## config.mk

```make
export PLATFORM = ihp-sg13g2
export DESIGN_NAME = reg_dump_reader_flat
export DESIGN_NICKNAME = d
export VERILOG_FILES = /design/src/rtl/reg_dump_reader_pkg.sv /design/src/rtl/reg_dump_reader_if.sv /design/src/rtl/reg_dump_reader.sv /design/src/flat_wrapper.sv
export SDC_FILE = /design/constraint.sdc
export NUM_CORES = 1
export LEC_CHECK = 0
export BUFFER_PORTS_ARGS = -buffer_cell sg13g2_buf_2
export CORE_UTILIZATION = 45
export DETAILED_ROUTE_END_ITERATION = 8
export GPL_TIMING_DRIVEN = 1
export PLACE_DENSITY_LB_ADDON = 0.12
export SKIP_CTS_REPAIR_TIMING = 1
export SLEW_MARGIN = 40
export SYNTH_ARGS = -nofsm -noshare
export SYNTH_HDL_FRONTEND = slang
export SYNTH_SLANG_ARGS = --single-unit
```

## constraint.sdc

```tcl
create_clock -name clk -period 2.7 [get_ports clk]
set_clock_uncertainty 0.2 [all_clocks]
set_input_delay 0.405 -clock clk [delete_from_list [all_inputs] [get_ports clk]]
set_output_delay 0.405 -clock clk [all_outputs]
set_load 0.02 [all_outputs]
```

## src/rtl/reg_dump_reader_pkg.sv

```systemverilog
// Shared types for the register-dump reader: register file geometry and FSM states.
package reg_dump_reader_pkg;

    localparam int ADDR_W   = 4;
    localparam int DATA_W   = 8;
    localparam int RF_DEPTH = 2 ** ADDR_W;

    typedef logic [ADDR_W-1:0] rf_addr_t;
    typedef logic [DATA_W-1:0] rf_data_t;

    typedef enum logic [1:0] {
        IDLE  = 2'd0,
        FETCH = 2'd1,
        SEND  = 2'd2
    } dump_state_t;

endpackage

```

## src/rtl/reg_dump_reader_if.sv

```systemverilog
// Register-file read port plus the outgoing valid/ready byte stream of the dump reader.
interface reg_dump_reader_if;
    import reg_dump_reader_pkg::*;

    rf_addr_t rd_addr;
    rf_data_t rd_data;
    rf_data_t out_data;
    logic     out_valid;
    logic     out_ready;
    logic     out_last;

    modport master (
        output rd_addr,
        input  rd_data,
        output out_data,
        output out_valid,
        output out_last,
        input  out_ready
    );

    modport slave (
        input  rd_addr,
        output rd_data,
        input  out_data,
        input  out_valid,
        input  out_last,
        output out_ready
    );

endinterface

```

## src/rtl/reg_dump_reader.sv

```systemverilog
// Walks an inclusive, modulo-16 register range through the file's read port and
// streams each byte out on a valid/ready channel, flagging the final byte.
//
// state | meaning
// IDLE  | waiting for start; rd_addr holds its last value
// FETCH | rd_addr presents current index; byte captured at the next edge
// SEND  | byte held on the stream until the consumer accepts it
module reg_dump_reader
    import reg_dump_reader_pkg::*;
(
    input  logic                     clk,
    input  logic                     rst_n,
    input  logic                     start_i,
    input  rf_addr_t                 lo_addr_i,
    input  rf_addr_t                 hi_addr_i,
    output logic                     busy_o,
    output logic                     done_o,
    reg_dump_reader_if.master        bus
);

    dump_state_t state_q, state_d;
    rf_addr_t    rd_addr_q, rd_addr_d;
    rf_addr_t    rem_q, rem_d;
    rf_data_t    out_data_q, out_data_d;
    logic        out_valid_q, out_valid_d;
    logic        out_last_q, out_last_d;
    logic        busy_q, busy_d;
    logic        done_q, done_d;

    always_ff @(posedge clk or negedge rst_n) begin
        if (!rst_n) begin
            state_q     <= IDLE;
            rd_addr_q   <= '0;
            rem_q       <= '0;
            out_data_q  <= '0;
            out_valid_q <= 1'b0;
            out_last_q  <= 1'b0;
            busy_q      <= 1'b0;
            done_q      <= 1'b0;
        end else begin
            state_q     <= state_d;
            rd_addr_q   <= rd_addr_d;
            rem_q       <= rem_d;
            out_data_q  <= out_data_d;
            out_valid_q <= out_valid_d;
            out_last_q  <= out_last_d;
            busy_q      <= busy_d;
            done_q      <= done_d;
        end
    end

    // rd_addr_q doubles as the current index; rem_q counts bytes left after this one.
    always_comb begin
        state_d     = state_q;
        rd_addr_d   = rd_addr_q;
        rem_d       = rem_q;
        out_data_d  = out_data_q;
        out_valid_d = out_valid_q;
        out_last_d  = out_last_q;
        busy_d      = busy_q;
        done_d      = 1'b0;

        case (state_q)
            IDLE: begin
                if (start_i) begin
                    rd_addr_d = lo_addr_i;
                    rem_d     = hi_addr_i - lo_addr_i;
                    busy_d    = 1'b1;
                    state_d   = FETCH;
                end
            end
            FETCH: begin
                out_data_d  = bus.rd_data;
                out_valid_d = 1'b1;
                out_last_d  = (rem_q == '0);
                state_d     = SEND;
            end
            SEND: begin
                if (out_valid_q && bus.out_ready) begin
                    out_valid_d = 1'b0;
                    if (rem_q == '0) begin
                        out_last_d = 1'b0;
                        busy_d     = 1'b0;
                        done_d     = 1'b1;
                        state_d    = IDLE;
                    end else begin
                        rd_addr_d = rd_addr_q + ADDR_W'(1);
                        rem_d     = rem_q - ADDR_W'(1);
                        state_d   = FETCH;
                    end
                end
            end
            default: state_d = IDLE;
        endcase
    end

    assign bus.rd_addr   = rd_addr_q;
    assign bus.out_data  = out_data_q;
    assign bus.out_valid = out_valid_q;
    assign bus.out_last  = out_last_q;
    assign busy_o        = busy_q;
    assign done_o        = done_q;

endmodule

```

## src/flat_wrapper.sv

```systemverilog
// flat-port wrapper written by rule: the top's interface ports become plain ports
module reg_dump_reader_flat import reg_dump_reader_pkg::*;
  (clk, rst_n, start_i, lo_addr_i, hi_addr_i, busy_o, done_o, bus_rd_addr, bus_rd_data, bus_out_data, bus_out_valid, bus_out_last, bus_out_ready);
  reg_dump_reader_if bus_i ();
  input  logic clk;
  input  logic rst_n;
  input  logic start_i;
  input  rf_addr_t lo_addr_i;
  input  rf_addr_t hi_addr_i;
  output logic busy_o;
  output logic done_o;
  output wire logic [$bits(bus_i.rd_addr)-1:0] bus_rd_addr;
  input wire logic [$bits(bus_i.rd_data)-1:0] bus_rd_data;
  output wire logic [$bits(bus_i.out_data)-1:0] bus_out_data;
  output wire logic [$bits(bus_i.out_valid)-1:0] bus_out_valid;
  output wire logic [$bits(bus_i.out_last)-1:0] bus_out_last;
  input wire logic [$bits(bus_i.out_ready)-1:0] bus_out_ready;
  assign bus_rd_addr = bus_i.rd_addr;
  assign bus_i.rd_data = bus_rd_data;
  assign bus_out_data = bus_i.out_data;
  assign bus_out_valid = bus_i.out_valid;
  assign bus_out_last = bus_i.out_last;
  assign bus_i.out_ready = bus_out_ready;
  reg_dump_reader u_core (.clk(clk), .rst_n(rst_n), .start_i(start_i), .lo_addr_i(lo_addr_i), .hi_addr_i(hi_addr_i), .busy_o(busy_o), .done_o(done_o), .bus(bus_i));
endmodule
```

-- Word-level counts from Yosys, hierarchy flattened
Index checks and enable logic that the tools add are counted.
- bits in registers: 22
- input port bits: 20
- output and inout bits: 16
- logic and storage cells: 49
- $add $sub $neg: 3
- eq/ne operators: 6
- multiplexer cells: 22
- reduce and logical (&&, ||, !) cells: 10
- operator list (kind ; count):
    $mux W4 ; 6
    $pmux W4 S2 ; 2
    $mux W1 ; 8
    $reduce_and A4 Y1 ; 2
    $pmux W1 S2 ; 3
    $pmux W2 S3 ; 1
    $add A4 B1 Y4 const B ; 1
    $logic_not A4 Y1 ; 1
    $mux W2 ; 2
    $ne A2 B1 Y1 const B ; 2
    $ne A2 B2 Y1 const B ; 2
    $reduce_and A2 Y1 ; 2
    $reduce_bool A2 Y1 ; 2
    $sub A4 B1 Y4 const B ; 1
    $sub A4 B4 Y4 ; 1
    $reduce_and A3 Y1 ; 1
    $eq A2 B1 Y1 const B ; 1
    $eq A2 B2 Y1 const B ; 1
    $logic_not A2 Y1 ; 1
    $logic_and A1 B1 Y1 ; 1

-- Depth between registers and ports, before layout
Gate-level depths: netlist of the first run.
- word-level depth: 4
- gate-level depth with buffers: 6
- gate-level depth less buffers: 5

-- Worst setup path after synthesis of the first run
No wires, ideal clock.
- kind: in2reg
- start: input bus_out_ready
- end: register u_core.rd_addr_q[0] (netlist: u_core.bus.rd_addr[0])
- setup time: 0.119 ns
- data arrival time: 1.044 ns
- required time: 2.381 ns
- slack: 1.338 ns
- stages: 5
- path buffers: 1
- cell sequence: nand3_1 a221oi_1 buf_4 mux2_1 a21o_1
- cells in the longest elaborated chain, start to end: 3
- RTL lines (element ; RTL line ; RTL):
    from (decl) ; flat_wrapper.sv:17 ; input wire logic [$bits(bus_i.out_ready)-1:0] bus_out_ready;
    $logic_and A1 B1 Y1 ; reg_dump_reader.sv:79 ; if (out_valid_q && bus.out_ready) begin
    $ne A2 B1 Y1 (no source line) ; -- ;
    $reduce_and A4 Y1 (no source line) ; -- ;
    to (signal assigned) ; reg_dump_reader.sv:42 ; rd_addr_q <= rd_addr_d;
    to (decl) ; reg_dump_reader.sv:22 ; rf_addr_t rd_addr_q, rd_addr_d;
Every way passes these cells.
A chain may end at the register's enable or synchronous reset.

-- Worst setup path in the final report of the first run
- start: register u_core.state_q[1]
- end: register u_core.rd_addr_q[1] (netlist: u_core.bus.rd_addr[1])
- cells in the longest elaborated chain, start to end: 3
- elaborated cells between the ends (all ways): 8
- classes of those cells: eq/ne: 4; mux: 1; reduce/logical: 3
- RTL lines (element ; RTL line ; RTL):
    from (decl) ; reg_dump_reader.sv:21 ; dump_state_t state_q, state_d;
    from (signal assigned) ; reg_dump_reader.sv:41 ; state_q <= state_d;
    $eq A2 B2 Y1 or $logic_not A2 Y1 (tied branches) ; reg_dump_reader.sv:63 ; case (state_q)
    $ne A2 B1 Y1 (no source line), or another cell as far along ; -- ;
    $reduce_and A4 Y1 (no source line) ; -- ;
Several ways; a longest one is shown, not always the timed one.

==> results.md, run 1 <==
* Worst Path Max Fanout at 8
* Final WL at 3.59 mm
* Vias at 898
* GRT overflow at 0
* Final hold vios at 0
* Cell family with most CP delay: buffers and inverters
* Synth Instances at 114
* TritonCTS Buffers at 5
* Final setup fails at 0
* Pleak at 129 nW
* Sequential share of the synthesized area at 52.4%
* Critical Path Slowest Stage Cell: dfrbpq_1
* CORE AREA at 4320 um^2
* Tap Cells at 0
* Max IR drop VDD at 0.00365 V
* Slew Limit Fails at 0
* DR pass1 iterations at 4
* Top-count cell post-synth: dfrbpq_1
* Most frequent cell on the critical path: buf_1
* DRC at 0
* Syn Std Cell Area at 2060 um^2
* Antenna-violating nets left at 0
* Register area at 1080 um^2
* Fmax at 655 MHz
* Area growth syn-to-layout at 18.1%
* Multi-input gate area at 894 um^2
* Tmin final at 1.53 ns
* Post-synthesis compound-gate area fraction at 13.8%
* GR Metal3 Demand/Resource at 7.88%
* Final worst-path cycle share at 56.5%
* MaxCap Viol Count at 0
* Main combinational cell family by area after synthesis: simple AND/OR/NAND/NOR gates
* Worst min path class: register to register
* Diodes inserted at 0
* H-tree lvl count at 2
* DR iter-0 viols at 35
* Pre-CTS WS at 1.01 ns
* Cell Rows at 17
* Final #Nets at 179
* Commonest cells in the netlist: 22 x dfrbpq_1, 12 x o21ai_1, 10 x a21oi_1, 10 x nand2_1, 9 x mux2_1
* CP Cell Sequence: nand3_1 -> a221oi_1 -> buf_1 -> buf_1 -> nand2b_1 -> a22oi_1
* Dpl hpwl at 2.89 mm
* Clock-pin slew on the worst setup and hold paths at 0.07 ns
* Critical Path Max Stage Delay at 0.28 ns
* Routing usage on Metal2 at 12.6%
* Die H at 103 um
* First-pass GRT wire length at 5.64 mm
* TritonCTS clock tree: built
* Inst Count DP at 152
* XOR/XNOR Fraction of Synth Area at 4.94%
* Pwr Density at 529 nW/um^2
* CP bufs+invs at 2
* Clock buffer depth at 2
* Pin count of the biggest net entering global routing at 9
* Routability cong. at 0.493
* Ys flop type: dfrbpq_1
* Vias in the first global route at 923
* Cell type with the highest aggregate area in the netlist: dfrbpq_1
* WL/cell at 22.6 um
* Worst reg2reg setup slack at 1.17 ns
* Max-fanout violation count at 0
* WS Path Type: register to register
* Vias per Instance at 5.65
* Avg Inst Size Synth at 18.0 um^2
* Die width at 103 um
* Net Count, Synth at 134
* Startpoint type of the worst setup path: register
* Critical path data required time at 2.58 ns
* Dominant cells by area after synthesis: dfrbpq_1 52%, mux2_1 7.9%, o21ai_1 5.3%
* Post-layout util at 56.3%
* Setup ws final at 1.17 ns
* Clk root buf: buf_2
* Simple-gate portion of the synthesized area at 16.8%
* Slew HR at 91.2%
* Metal4 Use GR at 0%
* #FFs+latches synth at 22
* CP Capture Type: register
* Non-filler instance count after layout at 159
* Busiest grt layer: Metal2
* Total Routing Usage GR at 4.96%
* Status: finished, final reports clean
* Die area at 10500 um^2
* Least-Margin Pin Slew at 0.222 ns
* Clk sinks at 22
* Synth cell types at 26
* Clk Latency, worst-skew pair at 0.21 ns
* Critical Path AT at 1.41 ns
* Post-synth top area share at 52.4%
* FILL cells at 250
* Syn. warnings at 1
* Multiplexer share of the synthesized area at 7.94%
* I/O pin cnt at 36
* Unrepaired setup endpoints after global routing: no
* Initial antenna violation count at 0
* PortBufs at 35
* Initial core utilization at 47.6%
* Proportion of layout cells with a drive suffix above 1 at 26.4%
* Setup TNS at 0 ns
-- power by group --
group / switching, mW / internal (mW)
registers: 0.0767 / 0.651
clock network: 0.0677 / 0.0392
logic: 0.237 / 0.214
total: 0.381 / 0.904
-- cell usage in the layout, fill, tap and decap left out, types with 4 or more instances in the layout --
cell / Yosys / final
buf_2: 0 / 40
dfrbpq_1: 22 / 22
o21ai_1: 12 / 12
nand2_1: 10 / 10
a21oi_1: 10 / 10
mux2_1: 9 / 9
inv_1: 6 / 8
buf_1: 2 / 7
nor2b_1: 5 / 5
nand3_1: 5 / 5
nand2b_1: 4 / 4
xnor2_1: 4 / 4
a22oi_1: 4 / 4
-- worst min-delay path, cell delays in order, from the launching register on --
cell	delay (ns)
dfrbpq_1	0.19
nand2_1	0.04
nand2_1	0.04
-- cell families (layout without fill, tap and decap cells) --
kind of cell,after synthesis,after routing
multiplexers,9,9
AND/OR/NAND/NOR,37,37
XOR/XNOR,7,7
flip-flops,22,22
AO/OA/AOI/OAI,29,29
buffers and inverters,10,55
-- metal layers --
layer,wire (um),up-vias,part of all wire [%]
Metal5,0,-,0
Metal4,39,0,1.1
Metal3,1600,16,44
Metal2,1950,379,54
Metal1,-,503,-
-- worst paths after layout --
path | from | to | cells past startpoint
max | u_core.state_q[1]$_DFFE_PN0P_ | u_core.bus.rd_addr[1]$_DFFE_PN0P_ | 6
min | u_core.busy_o$_DFFE_PN0P_ | u_core.busy_o$_DFFE_PN0P_ | 2
max reg2reg | u_core.state_q[1]$_DFFE_PN0P_ | u_core.bus.rd_addr[1]$_DFFE_PN0P_ | 6
min reg2reg | u_core.busy_o$_DFFE_PN0P_ | u_core.busy_o$_DFFE_PN0P_ | 2
max in group asynchronous | rst_n | u_core.busy_o$_DFFE_PN0P_ | 2
min in group asynchronous | rst_n | u_core.state_q[0]$_DFFE_PN0P_ | 1
-- final cells by class --
cell class | instances | share of cell area [%]
timing repair buffer | 42 | 15.2
clock buffer | 5 | 1.87
multi-input combinational | 82 | 36.8
inverter | 6 | 1.34
clock inverter | 2 | 0.448
sequential | 22 | 44.4
-- sequential cells by signal, summed over array words and instances (netlist names) --
name and cells:
u_core.bus.rd_addr 4, u_core.state_q 2, u_core.done_o 1, u_core.bus.out_valid 1, u_core.bus.out_data 8, u_core.rem_q 4, u_core.busy_o 1, u_core.bus.out_last 1
-- metrics by stage --
stage                     cell area [um^2]  hold WS (ns)  power (mW)
final                                 2430        0.0949        1.29
after floorplan                       2060        0.0754        1.05
after global placement                2370        0.0758        1.18
after detailed placement              2370        0.0827        1.19
after global routing                  2430         0.127        1.36
after CTS                             2430         0.102        1.30
Power figures use the tool's default switching activity.
==> run 2, diff against run 1 <==
Clock period 2.7 ns to 1.35 ns, I/O delays scaled along.
==> run 2 against run 1 <==
  * Sequential power increased by 96%
  * Fmax increased by 23%
  * Die area unchanged
  * Core utilization increased by 6.0 points
  * Count of clock-buffer cells in the layout unchanged
  * Power increased by 110%
  * Cell area increased by 11%
  * Clock power increased by 100%
  * Combinational power increased by 130%
  * Critical path type unchanged
  * Critical endpoint unchanged
  * Largest cell class unchanged
==> results.md, run 2 (synthesis results as in run 1) <==
* WS Path Type: register to register
* Metal4 WL at 73 um (+87%)
* Pwr Density at 996 nW/um^2 (+88%)
* Cell family with most CP delay: buffers and inverters
* Critical Path AT at 1.12 ns (-0.29 ns)
* Clock-pin slew on the worst setup and hold paths at 0.07 ns (about the same)
* Worst Path Max Fanout at 8 (unchanged)
* Vias per Instance at 5.57 (-1.4%)
* Dpl hpwl at 2.90 mm (+0.13%)
* Pin count of the biggest net entering global routing at 9 (unchanged)
* CP Capture Type: register
* DR pass1 iterations at 4 (unchanged)
* I/O pin cnt at 36 (unchanged)
* Startpoint type of the worst setup path: register
* Clock buffer depth at 2 (unchanged)
* Initial core utilization at 47.6% (unchanged)
* Critical path data required time at 1.23 ns (-1.35 ns)
* First-pass GRT wire length at 5.82 mm (+3.1%)
* Antenna-violating nets left at 0 (unchanged)
* WL/cell at 21.2 um (-6.2%)
* Diodes inserted at 0 (unchanged)
* Clk root buf: buf_2
* DRC at 0 (unchanged)
* MaxCap Viol Count at 0 (unchanged)
* Max reg flops at 8 (unchanged)
* Most frequent cells in the layout: 42 x buf_2, 21 x dfrbpq_1, 14 x buf_1
* Final hold vios at 0 (unchanged)
* Worst min path class: input port to register
* Max-fanout violation count at 0 (unchanged)
* Tap Cells at 0 (unchanged)
* Metal3 WL at 1.65 mm (+3.4%)
* Vias in the first global route at 961 (+4.1%)
* R2R depth at 6 (unchanged)
* Status: finished, final reports clean
* Proportion of layout cells with a drive suffix above 1 at 25.7% (-0.72 points)
* Die H at 103 um (unchanged)
* FILL cells at 237 (-5.2%)
* Die area at 10500 um^2 (unchanged)
* Final #Nets at 199 (+11%)
* Cell Rows at 17 (unchanged)
* CP Cell Sequence: nand3_1 -> a221oi_1 -> buf_2 -> buf_2 -> nand2b_1 -> a22oi_1
* Pleak at 118 nW (-8.6%)
* Metal2 Wirelength at 2.07 mm (+5.8%)
* Slew HR at 91.0% (-0.15 points)
* Final Instance Area at 2690 um^2 (+11%)
* Slew Limit Fails at 0 (unchanged)
* CP bufs+invs at 2 (unchanged)
* Routability cong. at 0.494 (+0.26%)
* Max IR drop VDD at 0.00568 V (+56%)
* CORE AREA at 4320 um^2 (unchanged)
* Worst Hold Depth at 3 (+1)
* Fmax at 805 MHz (+23%)
* Critical path depth at 6 (unchanged)
* PortBufs at 35 (unchanged)
* Most common cell after layout, fill and taps aside: buf_2
* Total Routing Usage GR at 5.11% (+0.15 points)
* Initial antenna violation count at 0 (unchanged)
* DR iter-0 viols at 48 (+37%)
* TritonCTS Buffers at 5 (unchanged)
* Final WL at 3.79 mm (+5.6%)
* TritonCTS clock tree: built
* DP Area at 2440 um^2 (+3.0%)
* Critical Path Slowest Stage Cell: dfrbpq_2
* Setup TNS at 0 ns (unchanged)
* H-tree lvl count at 2 (unchanged)
* Least-Margin Pin Slew at 0.226 ns (+0.00386 ns)
* Vias at 997 (+11%)
* Unrepaired setup endpoints after global routing: no
* Clk sinks at 22 (unchanged)
* Clk Latency, worst-skew pair at 0.20 ns (about the same)
* Critical Path Max Stage Delay at 0.23 ns (-0.05 ns)
* Area growth syn-to-layout at 30.6%
* Final worst-path cycle share at 92.0% (+35 points)
* Die width at 103 um (unchanged)
* Most frequent cell on the critical path: buf_2
* Tmin final at 1.24 ns (-0.284 ns)
* GRT overflow at 0 (unchanged)
* Final setup fails at 0 (unchanged)
[run 2: cell types whose count changed in the layout (fill, tap and decap cells not counted), sizes merged]
cell | before | now
buf | 47 | 57
dlygate4sd3 | 0 | 10
[run 2: layer usage]
layer / up-vias / GRT usage, % / part of all wire [%]
Metal1: 545 / - / -
Metal4: 0 / 0 / 1.9
Metal3: 14 / 7.98 / 44
Metal2: 438 / 13.1 / 54
Metal5: - / 0 / 0
[run 2: cell type report]
cell class              count  area (um^2)  area share, %
flip-flops and latches     22         1080           40.2
multi-input cells          82          894           33.3
repair buffers             62          624           23.2
clock buffers               5         45.4           1.69
inverters                   6         32.7           1.22
clock inverters             2         10.9          0.405
[run 2: worst reg2reg max path, stage by stage (launching register included)]
cell and delay, ns:
dfrbpq_2 0.23, nand3_1 0.12, a221oi_1 0.16, buf_2 0.14
buf_2 0.12, nand2b_1 0.07, a22oi_1 0.08
[run 2: final timing paths]
path                                          startpoint                            endpoint  slack, ns
min in group asynchronous                          rst_n         u_core.rem_q[1]$_DFFE_PN0P_       0.37
max in group asynchronous                          rst_n  u_core.bus.out_data[5]$_DFFE_PN0P_       0.29
min                                         lo_addr_i[3]   u_core.bus.rd_addr[3]$_DFFE_PN0P_       0.05
max reg2reg                u_core.state_q[1]$_DFFE_PN0P_   u_core.bus.rd_addr[1]$_DFFE_PN0P_       0.11
min reg2reg                    u_core.busy_o$_DFFE_PN0P_           u_core.busy_o$_DFFE_PN0P_       0.10
max                        u_core.state_q[1]$_DFFE_PN0P_   u_core.bus.rd_addr[1]$_DFFE_PN0P_       0.11
[run 2: where the power goes]
part           internal, mW  switching [mW]
Clock                0.0785           0.136
Combinational         0.509           0.518
Sequential             1.30           0.130
Total                  1.89           0.784
[run 2: metrics by stage]
stage                     hold WS [ns]  cells  worst slack, ns  util [%]  power [mW]
after floorplan                 0.0754    114            0.106         -        2.09
after global placement          0.0782    159           0.0774      56.6        2.43
after detailed placement        0.0860    159           0.0565      56.6        2.44
after CTS                     -0.00937    166           0.0401      57.9        2.66
after global routing            0.0440    179         0.000422      62.2        2.84
final                           0.0482    179            0.108      62.2        2.68
==> run 3, diff against run 2 <==
Settings changed: RECOVER_POWER set to 50.
==> run 3 against run 2 <==
  * Non-clock buffer count unchanged
  * Die area unchanged
  * Sequential cell count unchanged
  * Register-to-register slack about the same
  * Cell area decreased by 1.3%
  * Wire length decreased by 0.18%
  * Sequential power about the same
  * Critical path type unchanged
  * Largest cell class unchanged
  * Highest routed layer unchanged
==> results.md, run 3 (synthesis results as in run 1) <==
* FILL cells at 243 (+2.5%)
* Metal2 Wirelength at 2.11 mm (+1.9%)
* Least-Margin Pin Slew at 0.225 ns (-0.000190 ns)
* Total Routing Usage GR at 5.11% (unchanged)
* H-tree lvl count at 2 (unchanged)
* Initial core utilization at 47.6% (unchanged)
* Clock buffer depth at 2 (unchanged)
* Max IR drop VDD at 0.00571 V (+0.50%)
* R2R Path End: u_core.bus.rd_addr[2]$_DFFE_PN0P_
* Pin count of the biggest net entering global routing at 9 (unchanged)
* Top sig layer: Metal4
* Worst hold slack at 0.0450 ns (-0.00315 ns)
* Tmin final at 1.24 ns (+0.00208 ns)
* I/O pin cnt at 36 (unchanged)
* Sw Share at 29.7% (+0.37 points)
* Worst Hold Depth at 3 (unchanged)
* Vias per Instance at 5.55 (-0.40%)
* Pleak at 117 nW (about the same)
* Clock-pin slew on the worst setup and hold paths at 0.07 ns (about the same)
* P_int at 1.85 mW (-2.4%)
* Critical path depth at 6 (unchanged)
* Worst setup path end: u_core.bus.rd_addr[2]$_DFFE_PN0P_
* Non-filler instance count after layout at 179 (unchanged)
* Worst Path Max Fanout at 8 (unchanged)
* Area growth syn-to-layout at 28.9%
* CP bufs+invs at 2 (unchanged)
* DRC at 0 (unchanged)
* Max-fanout violation count at 0 (unchanged)
* TritonCTS clock tree: built
* Vias at 993 (-0.40%)
* Most common cell after layout, fill and taps aside: buf_1
* Register area at 1080 um^2 (unchanged)
* Die area at 10500 um^2 (unchanged)
* MaxCap Viol Count at 0 (unchanged)
* R2r startpoint: u_core.state_q[1]$_DFFE_PN0P_
* GRT overflow at 0 (unchanged)
* Clock network power share at 8.2% (+0.2 points)
* Proportion of layout cells with a drive suffix above 1 at 16.2% (-9.5 points)
* Pwr Density at 990 nW/um^2 (-0.62%)
* WL/cell at 21.2 um (-0.18%)
* Most frequent cell on the critical path: buf_2
* Worst reg2reg setup slack at 0.11 ns (about the same)
* Cell family with most CP delay: compound AO/OA/AOI/OAI gates
* Most frequent cells in the layout: 30 x buf_1, 26 x buf_2, 21 x dfrbpq_1
* Clk Latency, worst-skew pair at 0.20 ns (about the same)
* DP Area at 2440 um^2 (unchanged)
* Initial antenna violation count at 0 (unchanged)
* Critical Path Slowest Stage Cell: dfrbpq_2
* Status: finished, final reports clean
* Worst min path class: input port to register
* DR iter-0 viols at 43 (-10%)
* CP Capture Type: register
* Tap Cells at 0 (unchanged)
* Antenna-violating nets left at 0 (unchanged)
* R2R depth at 6 (unchanged)
* Final Instance Area at 2650 um^2 (-1.3%)
* Dpl hpwl at 2.90 mm (unchanged)
* Post-layout util at 61.4% (-0.80 points)
* Die H at 103 um (unchanged)
* PortBufs at 35 (unchanged)
* Inst Count DP at 159 (unchanged)
* Metal3 WL at 1.64 mm (-0.85%)
* Slew Limit Fails at 0 (unchanged)
* DR pass1 iterations at 3 (-1)
* Critical Path Source: u_core.state_q[1]$_DFFE_PN0P_
* TritonCTS Buffers at 5 (unchanged)
* Slew HR at 91.0% (about the same)
* Clk sinks at 22 (unchanged)
* Metal4 WL at 42 um (-42%)
* Diodes inserted at 0 (unchanged)
* Vias in the first global route at 961 (unchanged)
* Cell Rows at 17 (unchanged)
* Multi-input gate area at 889 um^2 (-0.61%)
* WS Path Type: register to register
* Startpoint type of the worst setup path: register
* Critical Path Max Stage Delay at 0.23 ns (about the same)
* First-pass GRT wire length at 5.82 mm (unchanged)
* Clk root buf: buf_2
* Final worst-path cycle share at 92.1% (+0.15 points)
* Final hold vios at 0 (unchanged)
* Critical Path AT at 1.12 ns (about the same)
* CORE AREA at 4320 um^2 (unchanged)
* Routability cong. at 0.494 (unchanged)
* Sequential fraction of design power at 54.6% (+1.0 points)
* Final WL at 3.79 mm (-0.18%)
* CP Cell Sequence: nand3_1 -> a221oi_1 -> buf_2 -> buf_2 -> o21ai_1 -> a22oi_1
* Combinational share of power at 37.2% (-1.2 points)
* Fmax at 804 MHz (-0.17%)
* Die width at 103 um (unchanged)
* Net Sw Power at 779 uW (-0.67%)
* Critical path data required time at 1.23 ns (about the same)
* Final setup fails at 0 (unchanged)
* Final #Nets at 199 (unchanged)
* Final Total Pwr at 2.63 mW (-1.9%)
* Max reg flops at 8 (unchanged)
run 3: area by class of cell:
cell class / instances / area share [%]
clock buffer: 5 / 1.71
timing repair buffer: 62 / 22.4
inverter: 6 / 1.23
sequential: 22 / 40.7
clock inverter: 2 / 0.410
multi-input combinational: 82 / 33.5
run 3: worst min-delay path by stage:
| stage | endpoint | from | slack [ns] |
|---|---|---|---|
| floorplan | u_core.rem_q[3]$_DFFE_PN0P_ | u_core.rem_q[3]$_DFFE_PN0P_ | 0.08 |
| global placement | u_core.busy_o$_DFFE_PN0P_ | u_core.busy_o$_DFFE_PN0P_ | 0.08 |
| detailed placement | u_core.busy_o$_DFFE_PN0P_ | u_core.busy_o$_DFFE_PN0P_ | 0.09 |
| CTS | u_core.bus.out_data[0]$_DFFE_PN0P_ | bus_rd_data[0] | -0.009 |
| global route | u_core.bus.rd_addr[0]$_DFFE_PN0P_ | lo_addr_i[0] | 0.05 |
| finish | u_core.bus.rd_addr[3]$_DFFE_PN0P_ | lo_addr_i[3] | 0.05 |
run 3: worst min-delay path, cell delays in order:
cell	delay, ns
buf_2	0.07
o21ai_1	0.09
a21oi_1	0.06
run 3: power by group through the flow:
stage | logic (mW) | registers [mW] | clock network (mW)
2_1_floorplan | 0.525 | 1.57 | 0
3_3_place_gp | 0.982 | 1.45 | 0
3_5_place_dp | 0.988 | 1.46 | 0
4_1_cts | 1.00 | 1.44 | 0.223
5_1_grt | 1.09 | 1.46 | 0.241
6_report | 0.977 | 1.43 | 0.216
run 3: per-stage QoR:
stage | setup TNS (ns) | worst slack, ns
floorplan | 0 | 0.106
global placement | 0 | 0.0774
detailed placement | 0 | 0.0565
CTS | 0 | 0.0401
global route | -0.000323 | -0.000323
finish | 0 | 0.106
run 3: routing by layer:
metal / vias to the layer above / GRT usage, %
Metal5: - / 0
Metal4: 0 / 0
Metal3: 10 / 7.98
Metal2: 438 / 13.1
Metal1: 545 / -
